File: src/rtl/read_ctrl_header_fsm_pkg.sv
// Shared definitions for the header-buffer read sequencer and the header register block.
package read_ctrl_header_fsm_pkg;

    localparam int unsigned LINE_W_DEF  = 2;
    localparam int unsigned CHAR_W_DEF  = 9;
    localparam int unsigned BODY_LEN_W  = 16;
    localparam int unsigned VLAN_W      = 4;
    localparam int unsigned FRAME_CNT_W = 16;

    // Last char index of a header; the header register block uses the same value.
    localparam logic [CHAR_W_DEF-1:0] TOTAL_HEADER_LENGTH_DEF = 9'd15;

    // Binary 2-bit state encoding.
    typedef enum logic [1:0] {
        S_IDLE      = 2'd0,
        S_HDR       = 2'd1,
        S_DESC      = 2'd2,
        S_BODY_WAIT = 2'd3
    } state_e;

    // Descriptor handed to the body reader.
    typedef struct packed {
        logic [BODY_LEN_W-1:0] body_length;
        logic [VLAN_W-1:0]     vlan;
    } desc_t;

endpackage

File: src/rtl/read_ctrl_header_fsm.sv
// Read-side sequencer for the header line buffer: streams one header per line,
// hands a descriptor to the body reader and returns the line to the writer.
module read_ctrl_header_fsm
    import read_ctrl_header_fsm_pkg::*;
#(
    parameter int unsigned          LINE_W              = LINE_W_DEF,
    parameter int unsigned          CHAR_W              = CHAR_W_DEF,
    parameter logic [CHAR_W-1:0]    TOTAL_HEADER_LENGTH = CHAR_W'(TOTAL_HEADER_LENGTH_DEF)
) (
    input  logic                     clk,
    input  logic                     rst,
    input  logic                     en,
    input  logic [LINE_W-1:0]        wr_line_commit,
    input  logic                     tlast_flag,
    input  logic [BODY_LEN_W-1:0]    body_length,
    input  logic [VLAN_W-1:0]        vlan_ptr,
    output logic [LINE_W+CHAR_W-1:0] rd_ptr,
    output logic                     m_tvalid,
    input  logic                     m_tready,
    output logic                     m_tlast,
    output logic                     desc_valid,
    input  logic                     desc_ready,
    output logic [BODY_LEN_W-1:0]    desc_body_length,
    output logic [VLAN_W-1:0]        desc_vlan,
    input  logic                     body_done,
    output logic                     line_release,
    output logic                     empty,
    output logic [FRAME_CNT_W-1:0]   frame_cnt
);

    state_e                 state_q, state_d;
    logic [LINE_W-1:0]      rd_line_q, rd_line_d;
    logic [CHAR_W-1:0]      rd_char_q, rd_char_d;
    desc_t                  desc_q, desc_d;
    logic [FRAME_CNT_W-1:0] frame_cnt_q, frame_cnt_d;
    logic                   line_release_q, line_release_d;
    logic                   hdr_last_c;

    // State, pointers, descriptor and counters; synchronous reset drops any partial frame.
    always_ff @(posedge clk) begin
        if (rst) begin
            state_q        <= S_IDLE;
            rd_line_q      <= '0;
            rd_char_q      <= '0;
            desc_q         <= '0;
            frame_cnt_q    <= '0;
            line_release_q <= 1'b0;
        end else begin
            state_q        <= state_d;
            rd_line_q      <= rd_line_d;
            rd_char_q      <= rd_char_d;
            desc_q         <= desc_d;
            frame_cnt_q    <= frame_cnt_d;
            line_release_q <= line_release_d;
        end
    end

    // Next-state and register updates; the char index also caps the header in case tlast_flag is late.
    always_comb begin
        state_d        = state_q;
        rd_line_d      = rd_line_q;
        rd_char_d      = rd_char_q;
        desc_d         = desc_q;
        frame_cnt_d    = frame_cnt_q;
        line_release_d = 1'b0;
        hdr_last_c     = tlast_flag || (rd_char_q == TOTAL_HEADER_LENGTH);

        case (state_q)
            S_IDLE: begin
                rd_char_d = '0;
                if (en && !empty) begin
                    state_d = S_HDR;
                end
            end
            S_HDR: begin
                if (m_tready) begin
                    if (hdr_last_c) begin
                        rd_char_d          = '0;
                        desc_d.body_length = body_length;
                        desc_d.vlan        = vlan_ptr;
                        state_d            = S_DESC;
                    end else begin
                        rd_char_d = rd_char_q + CHAR_W'(1);
                    end
                end
            end
            S_DESC: begin
                if (desc_ready) begin
                    state_d = S_BODY_WAIT;
                end
            end
            S_BODY_WAIT: begin
                if (body_done) begin
                    rd_line_d      = rd_line_q + LINE_W'(1);
                    line_release_d = 1'b1;
                    frame_cnt_d    = frame_cnt_q + FRAME_CNT_W'(1);
                    state_d        = S_IDLE;
                end
            end
            default: begin
                state_d = S_IDLE;
            end
        endcase
    end

    // Moore outputs decoded from the registers; m_tlast and empty pass through combinationally.
    assign rd_ptr           = {rd_line_q, rd_char_q};
    assign m_tvalid         = (state_q == S_HDR);
    assign m_tlast          = (state_q == S_HDR) && tlast_flag;
    assign desc_valid       = (state_q == S_DESC);
    assign desc_body_length = desc_q.body_length;
    assign desc_vlan        = desc_q.vlan;
    assign line_release     = line_release_q;
    assign empty            = (rd_line_q == wr_line_commit);
    assign frame_cnt        = frame_cnt_q;

endmodule

File: config.mk
export PLATFORM = ihp-sg13g2
export DESIGN_NAME = read_ctrl_header_fsm
export DESIGN_NICKNAME = d
export VERILOG_FILES = /design/src/rtl/read_ctrl_header_fsm_pkg.sv /design/src/rtl/read_ctrl_header_fsm.sv
export SDC_FILE = /design/constraint.sdc
export NUM_CORES = 1
export LEC_CHECK = 0
export ABC_AREA = 1
export BUFFER_PORTS_ARGS = -buffer_cell sg13g2_buf_2
export CAP_MARGIN = 40
export CORE_MARGIN = 35
export CORE_UTILIZATION = 56
export CTS_BUF_LIST = sg13g2_buf_4
export CTS_CLUSTER_SIZE = 6
export DETAILED_ROUTE_END_ITERATION = 6
export GPL_ROUTABILITY_DRIVEN = 0
export GPL_TIMING_DRIVEN = 0
export PLACE_DENSITY = 0.88
export SLEW_MARGIN = 10
export SYNTH_ARGS = -nofsm -noshare
export SYNTH_HDL_FRONTEND = slang
export SYNTH_SLANG_ARGS = --single-unit
File: constraint.sdc
create_clock -name clk -period 2.82 [get_ports clk]
set_input_delay 0.423 -clock clk [delete_from_list [all_inputs] [get_ports clk]]
set_output_delay 0.423 -clock clk [all_outputs]
set_load 0.1 [all_outputs]
# Yosys cells after proc, flatten, opt, wreduce, memory -nomap -nowiden
# Index checks and enable logic that the tools add are counted.
# word_totals
reg_bits,50
in_bits,29
out_inout_bits,52
wordCells,42
# op_classes
add_sub_neg,3
n_eq_ne,10
muxes,10
bitwise_logic,1
n_reduce_logical,11
# ops
op,n
9-bit 2-to-1 mux,2
9-bit case mux with 2 select lines,1
"16-bit by 1-bit adder with 16-bit output, second input constant",1
2-bit 2-to-1 mux,5
"9-bit by 1-bit adder with 9-bit output, second input constant",1
"9-bit by 4-bit == test with 1-bit output, second input constant",1
2-bit case mux with 4 select lines,1
"2-bit by 1-bit inequality test with 1-bit output, second input constant",3
5-bit AND reduction,1
"2-bit == test, second input constant",2
"2-bit inequality test, second input constant",2
2-bit AND reduction,2
3-bit AND reduction,1
"2-bit by 1-bit adder with 2-bit output, second input constant",1
"2-bit by 1-bit == test with 1-bit output, second input constant",1
2-bit == test,1
1-bit logical AND,2
2-bit zero test,1
2-bit nonzero test,1
2-bit OR reduction,1
1-bit zero test,1
1-bit logical OR,1
1-bit 2-to-1 mux,1
1-bit NOT,1

# Logic depth before layout (Yosys ltp)
# logic_depth
depth_word,5
depth_mapped,14
mapped_depth_nobuf,14

# Least setup slack after synthesis
# Ideal clock, no wire load.
# synth_path
path_kind,register to output
start,register state_q[0]
end,output port m_tlast
t_arrival_ns,1.762
required_ns,2.397
setup_slack_ns,0.635
path_stages_with_launch,5
path_buffers,0
path_cell_list,dfrbpq_1 -> inv_1 -> nor2_1 -> inv_1 -> nor2_1
# synth_via
elab_chain_cells,2
# synth_lines
element,line,rtl
from (decl),read_ctrl_header_fsm.sv:31,"state_e state_q, state_d;"
from (signal assigned),read_ctrl_header_fsm.sv:49,state_q <= state_d;
2-bit by 1-bit == test with 1-bit output,-,
via m_tvalid,read_ctrl_header_fsm.sv:18,"output logic m_tvalid,"
1-bit logical AND,read_ctrl_header_fsm.sv:109,assign m_tlast = (state_q == S_HDR) && tlast_flag;
to (decl),read_ctrl_header_fsm.sv:20,"output logic m_tlast,"
# The timed path passes the listed nets, and every way through them passes these cells.

# Worst setup path in the final report
# layout_path
start,register state_q[0]
end,register frame_cnt_q[14] (netlist: frame_cnt[14])
# layout_via
elab_chain_cells,2
# layout_lines
element,line,rtl
2-bit == test,read_ctrl_header_fsm.sv:68,case (state_q)
2-bit AND reduction (no line),-,
to (signal assigned),read_ctrl_header_fsm.sv:53,frame_cnt_q <= frame_cnt_d;
to (decl),read_ctrl_header_fsm.sv:35,"logic [FRAME_CNT_W-1:0] frame_cnt_q, frame_cnt_d;"
# Every way passes these cells.
# A chain may end at the register's enable or synchronous reset.

==> impl_metrics.toml <==
[outcome]
outcome = "finished clean"

[clock_network]
cts_hold_buf = 0
numCtsBuffers = 9
worstSkewPairLatency_ps = 230
cts_buffer_depth = 2
cts-resized-gates = 0
clockRootBuffer = "buf_4"
clk_pin_slew_ps = 50
postCtsSetupRepairBufs = 0
cts_tree = "built"
clock_sinks = 50
htreeDepth = 3

[worst_setup_path]
path_class = "reg2reg"
required_ps = 2930
cp_max_fo = 7
r2r-start = "state_q[0]"
path_buf_inv = 0
cpMaxStageDelayCell = "dfrbpq_1"
crit_path_start_kind = "flop"
rr_endpoint = "frame_cnt[14]"
arrival_ps = 1920
crit_path_end_kind = "flop"
ff2ff_path_depth = 9
path_delay_family = "simple AND/OR/NAND/NOR gates"
max_stage_delay_ps = 260
worstPathCellList = "nand3_1 -> nor2_2 -> nand4_1 -> nor3_2 -> nand4_1 -> nor3_2 -> and2_1 -> nor2_1 -> nor2_2"
r2r_slack_ps = 1010

[job]
maxCapViolCount = 0

[grt]
track_usage = 0.0526
grt_pass1_wl_microns = 13900
grt_pass1_vias = 2010
antenna_found_initial = 0
overflow = 0
grt_max_degree = 9

[yosys]
yosys_warnings = 1
yosysTopAreaCellShare = 0.593
syn_area_sq_um = 4130
yosysMostFrequentCell = "dfrbpq_1"
syn_inst = 259
yosysSeqAreaShare = 0.593
synth_area_leaders = "dfrbpq_1, a21oi_1, nor2_1"
synthTopCellsByCount = "dfrbpq_1, inv_1, nor2_1, a21oi_1, o21ai_1"
synth_cell_types = 20
yosysTopAreaCell = "dfrbpq_1"
ys_ff_latch = 50
yosys_most_used_dff = "dfrbpq_1"
avgSynthCellArea_sq_um = 15.9

[finish]
postLayoutCoreUtil = 0.801
syn2layout_area_growth_pct = 31.5
multi_input_area_sq_um = 1370
nFillCells = 297
regArea_sq_um = 2450
finalNetCount = 436
diodes = 0
drive_gt1_frac = 0.231
fin_area_sq_um = 5430

[routing]
drc_errors = 0
ant_nets = 0
via_count = 1980
vias_per_cell = 4.82
firstDrtPassIters = 4
drt_iter0_drc = 114
wl_per_cell_microns = 23.5
wl_microns = 9650

[sta]
period_share = 0.643
rsz0062_at_grt = "no"
period_needed_ps = 1810
tightest_slew_ps = 228
slew_violations = 0
fin_skew_ps = 5.67
slew-limit-headroom = 0.909
max_freq_ghz = 0.552
drv_fanout = 0
setup_tns_ps = 0
setup_violations = 0
final-hold-violation-count = 0

[pwr]
power.density_nw_per_um2 = 293
irDropWorstVdd_uv = 1640
p_leak_nw = 112

[floorplanning]
die_w_microns = 156
fp-row-count = 21
fp.coreArea_sq_um = 6780
fp.dieArea_sq_um = 24300
start_util = 0.609
taps = 0
die_h_microns = 156
pin_count = 81

[hold_path]
hold_path_class = "reg2reg"
min_to = "desc_body_length[4]"
holdCritStartpoint = "desc_body_length[4]"
min_path_cells = 2

[place]
hpwlAfterDp_microns = 8130
port_buffers = 80
place_area_sq_um = 5270
[metrics by stage]
step / power, mW / setup slack, ps / hold slack [ps] / cells
6_report: 1.59 / 1010 / 289 / 411
5_1_grt: 1.64 / 836 / 308 / 411
4_1_cts: 1.60 / 1020 / 292 / 411
3_5_place_dp: 1.33 / 816 / 279 / 396
3_3_place_gp: 1.32 / 876 / 274 / 388
2_1_floorplan: 1.26 / 635 / 318 / 308
[placed cells by master (no fill, tap or decap), drive strengths merged]
cell type  instances
a21oi             30
and2               3
buf              106
nor2              37
nand4              2
inv               49
nor4               1
nand2b             1
nor2b              9
dfrbpq            50
o21ai             27
nand3              6
nand2             14
tiehi             50
a21o               1
nor3              23
xor2               2
[worst reg2reg max path: cells and delay by family, from the launching register on]
| kind | cells | stage delay, ps |
|---|---|---|
| DFF | 1 | 260 |
| and+or+nand+nor | 9 | 1440 |
[cell families after synthesis]
kind of cell	share of synthesized area
AOI/OAI and AO/OA	0.128
DFF	0.593
other	0.00176
buffers and inverters	0.0725
xor gates and xnor gates	0.00703
and+or+nand+nor	0.197
[power by group]
| part | switching (mW) | internal (mW) | total (mW) |
|---|---|---|---|
| Combinational | 0.230 | 0.0626 | 0.293 |
| Clock | 0.152 | 0.124 | 0.276 |
| Sequential | 0.0173 | 1.01 | 1.02 |
| Total | 0.399 | 1.19 | 1.59 |
[worst max path at each step]
stage | slack, ps | cells past startpoint | end | from
2_1_floorplan | 630 | 4 | m_tlast | state_q[0]
3_3_place_gp | 880 | 10 | frame_cnt[14] | body_done
3_5_place_dp | 820 | 10 | frame_cnt[14] | body_done
4_1_cts | 1020 | 9 | frame_cnt[14] | state_q[0]
5_1_grt | 840 | 9 | frame_cnt[14] | state_q[0]
6_report | 1010 | 9 | frame_cnt[14] | state_q[0]
[flip-flops by register name, indices dropped and copies added (netlist names)]
signal / flops
line_release: 1
state_q: 2
rd_line_q: 2
desc_body_length: 16
frame_cnt: 16
rd_char_q: 9
desc_vlan: 4
[per-layer routing]
| metal | vias to the layer above | GRT usage | routed length (microns) |
|---|---|---|---|
| Metal1 | 1120 | - | - |
| Metal3 | 24 | 0.0802 | 4020 |
| Metal2 | 836 | 0.136 | 5530 |
| Metal5 | - | 0 | 0 |
| Metal4 | 0 | 0 | 99 |
[area by class of cell]
type | count | area share
sequential | 50 | 0.451
multi-input combinational | 156 | 0.253
timing repair buffer | 88 | 0.144
tie | 50 | 0.0668
inverter | 43 | 0.0431
clock buffer | 9 | 0.0240
buffer | 9 | 0.0120
clock inverter | 6 | 0.00601
Note: power is estimated with default switching activity, not from simulation.
